--- config.mk ---
export PLATFORM = asap7
export DESIGN_NAME = rng_health_monitor_flat
export DESIGN_NICKNAME = d
export VERILOG_FILES = /design/src/rtl/rng_health_pkg.sv /design/src/rtl/rng_health_monitor_if.sv /design/src/rtl/rng_window_timer.sv /design/src/rtl/rng_health_monitor.sv /design/src/flat_wrapper.sv
export SDC_FILE = /design/constraint.sdc
export NUM_CORES = 1
export LEC_CHECK = 0
export BUFFER_PORTS_ARGS = -buffer_cell BUFx2_ASAP7_75t_R
export CAP_MARGIN = 20
export CORE_MARGIN = 2
export CORE_UTILIZATION = 46
export CORNER = WC
export DETAILED_ROUTE_END_ITERATION = 8
export PLACE_DENSITY_LB_ADDON = 0.08
export REMOVE_ABC_BUFFERS = 1
export SYNTH_ARGS = -nofsm -noshare
export SYNTH_HDL_FRONTEND = slang
export SYNTH_SLANG_ARGS = --single-unit
--- constraint.sdc ---
# times in ps, capacitances in fF
create_clock -name clk -period 860 [get_ports clk]
set_input_delay 43 -clock clk [delete_from_list [all_inputs] [get_ports clk]]
set_output_delay 43 -clock clk [all_outputs]
set_load 2 [all_outputs]
--- src/rtl/rng_health_pkg.sv ---
// Shared types and defaults for the RNG health-monitor chain.
package rng_health_pkg;

  localparam int unsigned DEFAULT_N          = 20000;
  localparam int unsigned DEFAULT_FAIL_LIMIT = 3;
  localparam int unsigned DEFAULT_CNT_W      = 16;
  // Edges between the end of a window and its verdict sample:
  // one for the frequency stage register, one for ours.
  localparam int unsigned SAMPLE_OFFSET      = 2;

  typedef enum logic [1:0] {
    StWarmup,
    StRun,
    StAlarm
  } state_e;

endpackage

--- src/rtl/rng_health_monitor_if.sv ---
// Bus between the health monitor and its surroundings (source side is master).
interface rng_health_monitor_if #(
  parameter int unsigned FAIL_LIMIT = 3,
  parameter int unsigned CNT_W      = 16
) ();

  localparam int unsigned StreakW = $clog2(FAIL_LIMIT + 1);

  logic               rand_in;
  logic               freq_pass;
  logic               alarm_clr;
  logic               bit_out;
  logic               bit_valid;
  logic               result_valid;
  logic               window_ok;
  logic               alarm;
  logic [StreakW-1:0] fail_streak;
  logic [CNT_W-1:0]   win_count;
  logic [CNT_W-1:0]   fail_count;

  modport master (
    output rand_in, freq_pass, alarm_clr,
    input  bit_out, bit_valid, result_valid, window_ok, alarm, fail_streak, win_count,
           fail_count
  );

  modport slave (
    input  rand_in, freq_pass, alarm_clr,
    output bit_out, bit_valid, result_valid, window_ok, alarm, fail_streak, win_count,
           fail_count
  );

endinterface

--- src/rtl/rng_window_timer.sv ---
// Window timer: strobes sample_stb_o in the cycle before edges k*N+SAMPLE_OFFSET (k>=1).
module rng_window_timer
  import rng_health_pkg::*;
#(
  parameter int unsigned N = DEFAULT_N
) (
  input  logic clk,
  input  logic rst,
  output logic sample_stb_o
);

  localparam int unsigned     PhaseW      = (N > 1) ? $clog2(N) : 1;
  localparam logic [PhaseW-1:0] PhaseLast   = PhaseW'(N - 1);
  // After edge e the phase equals e mod N, so the strobe sits at phase OFFSET-1.
  localparam logic [PhaseW-1:0] PhaseSample = PhaseW'((SAMPLE_OFFSET - 1) % N);

  logic [PhaseW-1:0] phase_q, phase_d;
  logic              armed_q, armed_d;

  // Modulo-N phase; armed once the first full window has elapsed.
  always_comb begin
    phase_d = (phase_q == PhaseLast) ? '0 : phase_q + 1'b1;
    armed_d = armed_q | (phase_q == PhaseLast);
  end

  // Phase and arm registers.
  always_ff @(posedge clk) begin
    if (rst) begin
      phase_q <= '0;
      armed_q <= 1'b0;
    end else begin
      phase_q <= phase_d;
      armed_q <= armed_d;
    end
  end

  assign sample_stb_o = armed_q && (phase_q == PhaseSample);

endmodule

--- src/rtl/rng_health_monitor.sv ---
// Health monitor: samples the frequency-test verdict per window, tracks statistics,
// raises a sticky alarm on consecutive failures and certifies the delayed bit stream.
module rng_health_monitor
  import rng_health_pkg::*;
#(
  parameter int unsigned N          = DEFAULT_N,
  parameter int unsigned FAIL_LIMIT = DEFAULT_FAIL_LIMIT,
  parameter int unsigned CNT_W      = DEFAULT_CNT_W
) (
  input  logic                  clk,
  input  logic                  rst,
  rng_health_monitor_if.slave   bus
);

  localparam int unsigned       StreakW   = $clog2(FAIL_LIMIT + 1);
  localparam logic [StreakW-1:0] StreakMax = StreakW'(FAIL_LIMIT);
  localparam logic [CNT_W-1:0]   CntMax    = '1;

  logic sample_stb;

  rng_window_timer #(
    .N (N)
  ) u_timer (
    .clk          (clk),
    .rst          (rst),
    .sample_stb_o (sample_stb)
  );

  state_e             state_q, state_d;
  logic [StreakW-1:0] streak_q, streak_d;
  logic [CNT_W-1:0]   win_q, win_d;
  logic [CNT_W-1:0]   fail_q, fail_d;
  logic               ok_q, ok_d;
  logic               alarm_q, alarm_d;
  logic               bit_valid_q, bit_valid_d;
  logic               bit_q;
  logic               result_valid_q;
  logic               fail;
  logic               clr;

  // Next-state: statistics update on a sample, then state transitions.
  always_comb begin
    state_d  = state_q;
    streak_d = streak_q;
    win_d    = win_q;
    fail_d   = fail_q;
    ok_d     = ok_q;
    fail     = ~bus.freq_pass;
    clr      = bus.alarm_clr && (state_q == StAlarm);

    if (sample_stb) begin
      ok_d = bus.freq_pass;
      if (win_q != CntMax) win_d = win_q + 1'b1;
      if (fail) begin
        if (fail_q != CntMax) fail_d = fail_q + 1'b1;
        if (streak_q != StreakMax) streak_d = streak_q + 1'b1;
      end else begin
        streak_d = '0;
      end
    end

    unique case (state_q)
      // A first-window failure that already hits the limit (FAIL_LIMIT=1) alarms at once.
      StWarmup: if (sample_stb) state_d = (streak_d == StreakMax) ? StAlarm : StRun;
      StRun:    if (sample_stb && fail && (streak_d == StreakMax)) state_d = StAlarm;
      // Clear wins over a coincident failing sample.
      StAlarm: begin
        if (clr) begin
          state_d  = StRun;
          streak_d = '0;
        end
      end
      default:  state_d = StWarmup;
    endcase

    alarm_d     = (state_d == StAlarm);
    bit_valid_d = (state_d == StRun) && ok_d;
  end

  // State, statistics and output registers.
  always_ff @(posedge clk) begin
    if (rst) begin
      state_q        <= StWarmup;
      streak_q       <= '0;
      win_q          <= '0;
      fail_q         <= '0;
      ok_q           <= 1'b0;
      alarm_q        <= 1'b0;
      bit_valid_q    <= 1'b0;
      bit_q          <= 1'b0;
      result_valid_q <= 1'b0;
    end else begin
      state_q        <= state_d;
      streak_q       <= streak_d;
      win_q          <= win_d;
      fail_q         <= fail_d;
      ok_q           <= ok_d;
      alarm_q        <= alarm_d;
      bit_valid_q    <= bit_valid_d;
      bit_q          <= bus.rand_in;
      result_valid_q <= sample_stb;
    end
  end

  assign bus.bit_out      = bit_q;
  assign bus.bit_valid    = bit_valid_q;
  assign bus.result_valid = result_valid_q;
  assign bus.window_ok    = ok_q;
  assign bus.alarm        = alarm_q;
  assign bus.fail_streak  = streak_q;
  assign bus.win_count    = win_q;
  assign bus.fail_count   = fail_q;

endmodule

--- src/flat_wrapper.sv ---
// flat-port wrapper written by rule: the top's interface ports become plain ports
module rng_health_monitor_flat import rng_health_pkg::*;
#(
  parameter int unsigned N          = DEFAULT_N,
  parameter int unsigned FAIL_LIMIT = DEFAULT_FAIL_LIMIT,
  parameter int unsigned CNT_W      = DEFAULT_CNT_W
)
  (clk, rst, bus_rand_in, bus_freq_pass, bus_alarm_clr, bus_bit_out, bus_bit_valid, bus_result_valid, bus_window_ok, bus_alarm, bus_fail_streak, bus_win_count, bus_fail_count);
  rng_health_monitor_if #(.FAIL_LIMIT(FAIL_LIMIT), .CNT_W(CNT_W)) bus_i ();
  input  logic clk;
  input  logic rst;
  input wire logic [$bits(bus_i.rand_in)-1:0] bus_rand_in;
  input wire logic [$bits(bus_i.freq_pass)-1:0] bus_freq_pass;
  input wire logic [$bits(bus_i.alarm_clr)-1:0] bus_alarm_clr;
  output wire logic [$bits(bus_i.bit_out)-1:0] bus_bit_out;
  output wire logic [$bits(bus_i.bit_valid)-1:0] bus_bit_valid;
  output wire logic [$bits(bus_i.result_valid)-1:0] bus_result_valid;
  output wire logic [$bits(bus_i.window_ok)-1:0] bus_window_ok;
  output wire logic [$bits(bus_i.alarm)-1:0] bus_alarm;
  output wire logic [$bits(bus_i.fail_streak)-1:0] bus_fail_streak;
  output wire logic [$bits(bus_i.win_count)-1:0] bus_win_count;
  output wire logic [$bits(bus_i.fail_count)-1:0] bus_fail_count;
  assign bus_i.rand_in = bus_rand_in;
  assign bus_i.freq_pass = bus_freq_pass;
  assign bus_i.alarm_clr = bus_alarm_clr;
  assign bus_bit_out = bus_i.bit_out;
  assign bus_bit_valid = bus_i.bit_valid;
  assign bus_result_valid = bus_i.result_valid;
  assign bus_window_ok = bus_i.window_ok;
  assign bus_alarm = bus_i.alarm;
  assign bus_fail_streak = bus_i.fail_streak;
  assign bus_win_count = bus_i.win_count;
  assign bus_fail_count = bus_i.fail_count;
  rng_health_monitor #(.N(N), .FAIL_LIMIT(FAIL_LIMIT), .CNT_W(CNT_W)) u_core (.clk(clk), .rst(rst), .bus(bus_i));
endmodule
Yosys cells after proc, flatten, opt, wreduce, memory -nomap -nowiden
Index checks and enable logic that the tools add are counted.
{"block": "word_totals", "register_bits": 57, "input_bits": 5, "wordCells": 47}
{"block": "classes", "addsub": 4, "n_eq_ne": 10, "mux": 11, "bitwise_logic": 2, "n_reduce_logical": 9}
{"operator": "$add A16 B1 Y16 const B", "count": 2}
{"operator": "$ne A16 B16 Y1 const B", "count": 2}
{"operator": "$mux W2", "count": 9}
{"operator": "$add A15 B1 Y15 const B", "count": 1}
{"operator": "$eq A15 B1 Y1 const B", "count": 1}
{"operator": "$eq A15 B15 Y1 const B", "count": 1}
{"operator": "$eq A2 B2 Y1 const B", "count": 3}
{"operator": "$pmux W2 S3", "count": 1}
{"operator": "$logic_and A1 B1 Y1", "count": 5}
{"operator": "$eq A2 B1 Y1 const B", "count": 2}
{"operator": "$reduce_and A3 Y1", "count": 1}
{"operator": "$add A2 B1 Y2 const B", "count": 1}
{"operator": "$logic_not A2 Y1", "count": 1}
{"operator": "$ne A2 B2 Y1 const B", "count": 1}
{"operator": "$reduce_and A2 Y1", "count": 1}
{"operator": "$reduce_or A2 Y1", "count": 1}
{"operator": "$mux W1", "count": 1}
{"operator": "$not A1 Y1", "count": 1}
{"operator": "$or A1 B1 Y1", "count": 1}

Logic depth before layout (Yosys ltp)
{"block": "depth", "depth_word": 10, "mapped_depth": 7, "ltp_nobuf": 5}

Cells and area by module
A second synthesis with hierarchy kept.
{"block": "unflattened", "hier_cells": 318, "area_unflattened_um2": 40.080}
{"mod": "rng_health_monitor", "n_inst": 1, "cells_per_inst": 244, "area_per_inst_um2": 29.729, "seq_area_each_um2": 11.664}
{"mod": "rng_window_timer", "n_inst": 1, "cells_per_inst": 74, "area_per_inst_um2": 10.352, "seq_area_each_um2": 4.666}

Worst setup path after synthesis
No wires, ideal clock.
{"block": "synth_path", "kind": "register to register", "start": "register u_core.win_q[0], in the netlist u_core.bus.win_count[0]", "end": "register u_core.win_q[1], in the netlist u_core.bus.win_count[1]", "setup_ps": 29.2, "arrival_ps": 454.3, "setup_slack_ps": 376.5, "path_stages_with_launch": 7, "path_buffers": 1, "cell_sequence": "DFFHQNx1 OR5x1 OR5x2 OA211x2 BUFx6f NAND2x1 AND3x2"}
{"block": "synth_between", "elab_chain_len": 2, "elab_cells_between_ends": 3, "classes_between": "add/sub: 1; eq/ne: 1; reduce/logical: 1"}
{"element": "start, declared", "line": "rng_health_monitor.sv:31", "rtl": "logic [CNT_W-1:0] win_q, win_d;"}
{"element": "start signal, assigned", "line": "rng_health_monitor.sv:95", "rtl": "win_q <= win_d;"}
{"element": "branches (longest 2 deep; another with $add A16 B1 Y16)"}
Several ways; the timed one is not identified.
A chain may end at the register's enable or synchronous reset.

Worst setup path after layout
{"block": "layout_path", "start": "register u_core.win_q[0], in the netlist u_core.bus.win_count[0]", "end": "register u_core.win_q[0], in the netlist u_core.bus.win_count[0]"}
Same word-level chain as after synthesis.

==> key figures <==
Routing
  • Final ANT Viol Nets: 0
  • Vias: 2,996
  • DRT Wirelength: 813 um
  • DRT iter0 DRCs: 50
  • Vias/cell: 6.79
  • Remaining DRCs: 0
  • Pre-antenna DRT Iters: 4
  • Drt wl/cell: 1.84 um

Die
  • Ports: 44
  • Die height: 13.5 um
  • Initial Util: 0.479
  • Die area: 182 um2
  • Die X: 13.5 um
  • Core Region: 86.8 um2
  • Cell Rows: 34

Global route
  • GR Util M4: 0.0208
  • Grt total ovfl: 0
  • M3 GRT Util: 0.104
  • Grt M2 use: 0.124
  • Largest net degree at the start of global routing: 28
  • Gr usage total: 0.0538
  • First-pass GRT wire length: 1320 um
  • Number of global-route vias before repair: 2,763
  • Most used routing layer: M2

Synth
  • Synth top area share: 0.393
  • Synth top cells by count: DFFHQNx1, INVx1, AND3x1
  • Post-synth top area cell: DFFHQNx1
  • Seq cells post-synth: 56
  • Count leader, synth: DFFHQNx1
  • Distinct cells, synth: 32
  • Sequential share of the synthesized area: 0.393
  • Post-synthesis instance area: 41.6 um2
  • Top cells by area, synth: DFFHQNx1, AND3x1, INVx1
  • Async S/R FF share, synth: 0
  • Yosys warns: 1
  • Ys flop type: DFFHQNx1
  • Synthesized area per cell: 0.125 um2
  • Synthesized instance count: 333

Timing
  • Final setup vio count: 0
  • Unrepaired setup endpoints after global routing: no
  • Slew Viols, Final: 0
  • Hold Vio Cnt, Final: 0
  • Slew Limit Headroom: 0.327
  • Clk_skew: 9.02 ps
  • Period minus WS final: 519 ps
  • Setup ws final: 341 ps
  • Worst-Margin Slew: 215 ps
  • Setup TNS: 0 ps
  • Fmax: 1930 MHz
  • Period utilization: 0.604

Power and ir drop
  • Tot Pwr: 0.0000929 W
  • Peak supply drop: 0.000526 V
  • Pwr Density: 2000 mW/mm2
  • Leak pwr: 600 nW

Placed design
  • Routability Congestion: 0.555
  • DP HPWL: 607 um
  • DP Cell Count: 429
  • Port Buffers: 43
  • Pre-CTS WS: 350 ps

Min path
  • Hold Path Class: in2reg
  • Min-delay src: bus_alarm_clr

Clock tree
  • Post CTS Setup Buffer Count: 0
  • CTS tree: done
  • Max Buffers Root-to-Sink: 2
  • Sink Count: 56
  • Root Driver: BUFx2
  • Clock Latency Late Sink: 87 ps
  • TritonCTS buffer count: 5
  • H-tree levels: 2
  • Clk slew on worst S/H paths: 76 ps

Worst setup path
  • Critical path destination: u_core.bus.win_count[0]$_SDFFE_PP0P_
  • Worst Setup Path Type: reg2reg
  • WP data arrival: 596 ps
  • Critical-path cell list: OR5x1 -> OR5x2 -> OA211x2 -> XNOR2x2 -> AND2x2
  • Crit Reg-Reg Startpoint: u_core.bus.win_count[0]$_SDFFE_PP0P_
  • Reg2Reg Capture Point: u_core.bus.win_count[0]$_SDFFE_PP0P_
  • Slowest cell delay on critical path: 123 ps
  • Reg2reg path depth: 5
  • CP required: 937 ps
  • Slowest library cell on the worst path: DFFHQNx1
  • CP startpoint: u_core.bus.win_count[0]$_SDFFE_PP0P_
  • Worst setup SP type: register
  • CP Capture Type: register
  • CP Max Fanout: 13
  • R2R Setup Slk: 341 ps

Final layout
  • Non-Filler Instances: 441
  • Area Overhead vs Synth: 11.4%
  • # fillers: 480
  • Share of layout cells above drive strength 1: 0.292
  • Number of antenna diodes: 0
  • Footprint of the multi-input gates: 21.5 um2
  • Register Area: 16.3 um2
  • Final Net Count: 377

Run
  • Max Cap Violations: 0

Run status
  • Status: completed
-- where the power goes --
| group | switching (W) | leakage (nW) | internal [W] |
|---|---|---|---|
| clock | 0.0000184 | 8.49 | 0.00000810 |
| combinational | 0.00000274 | 450 | 0.00000193 |
| sequential | 0.000000428 | 141 | 0.0000607 |
-- what timing repair did --
| action | 4_1_cts | 5_1_grt |
|---|---|---|
| resized for setup | 0 | 0 |
| hold endpoints to repair | 3 | 0 |
| hold buffers | 4 | 0 |
-- metrics by stage --
stage                     utilization  instance area [um2]  hold WS (ps)
after global routing            0.534                 46.3         0.524
after floorplan                     -                 40.2          34.3
after detailed placement        0.523                 45.4          78.5
final                           0.534                 46.3          4.80
after global placement          0.523                 45.4          78.3
after CTS                       0.534                 46.3          3.39
-- cell usage in the layout, fill, tap and decap left out, drive strengths merged --
master / synthesis / routed
AND3: 37 / 37
AOI21: 11 / 11
XOR2: 4 / 4
OR3: 16 / 16
OR4: 18 / 18
OA21: 5 / 5
OR5: 10 / 10
AND4: 6 / 6
AND2: 9 / 9
OAI21: 5 / 5
BUF: 16 / 56
AO21: 23 / 23
AOI211: 3 / 3
OR2: 9 / 9
AOI221: 2 / 2
NOR2: 9 / 9
DFFHQN: 56 / 56
NAND2: 18 / 18
INV: 54 / 54
NAND3: 2 / 2
AND5: 6 / 6
AO221: 1 / 1
XNOR2: 2 / 2
AO31: 3 / 3
OA211: 8 / 8
-- cell families after synthesis --
logic type	after synthesis	share of synthesized area
xor+xnor	6	0.0231
flops	56	0.393
compound gates	61	0.171
buf+inv	70	0.0894
simple gates	140	0.324
-- how the worst min path moves through the flow --
stage,cells after the start,slack [ps],end
after global routing,4,0.5,u_core.bus.alarm$_SDFF_PP0_
after global placement,2,78,u_core.bus.bit_out$_SDFF_PP0_
after floorplan,1,34,u_core.bus.alarm$_SDFF_PP0_
after CTS,4,3,u_core.bus.alarm$_SDFF_PP0_
after detailed placement,2,78,u_core.bus.bit_out$_SDFF_PP0_
final,4,5,u_core.bus.alarm$_SDFF_PP0_
-- registers in the layout (all words and copies together) (netlist names) --
register / count
u_core.bus.fail_count: 16
u_core.state_q: 1
u_core.bus.fail_streak: 2
u_core.u_timer.armed_q: 1
u_core.bus.bit_out: 1
u_core.u_timer.phase_q: 15
u_core.bus.win_count: 16
u_core.bus.window_ok: 1
u_core.bus.bit_valid: 1
u_core.bus.result_valid: 1
u_core.bus.alarm: 1
-- metal layers --
| layer | routed length [um] | up-vias |
|---|---|---|
| M5 | 27 | 0 |
| M7 | 0 | - |
| M3 | 375 | 134 |
| M4 | 66 | 29 |
| M1 | - | 1238 |
| M2 | 344 | 1595 |
| M6 | 0 | 0 |
-- critical path: cells and delay by family (launching register included) --
kind	cells	cell delay, ps
AND/OR/NAND/NOR	3	236
flip-flops	1	123
AO/OA/AOI/OAI	1	90
XOR/XNOR	1	56
-- final cells by class --
class,count,share of cell area
well taps,68,0.0428
multi-input cells,207,0.465
inverters,54,0.0510
flip-flops and latches,56,0.353
clock buffers,8,0.0135
repair buffers,48,0.0755
Note: power is estimated with default switching activity, not from simulation.
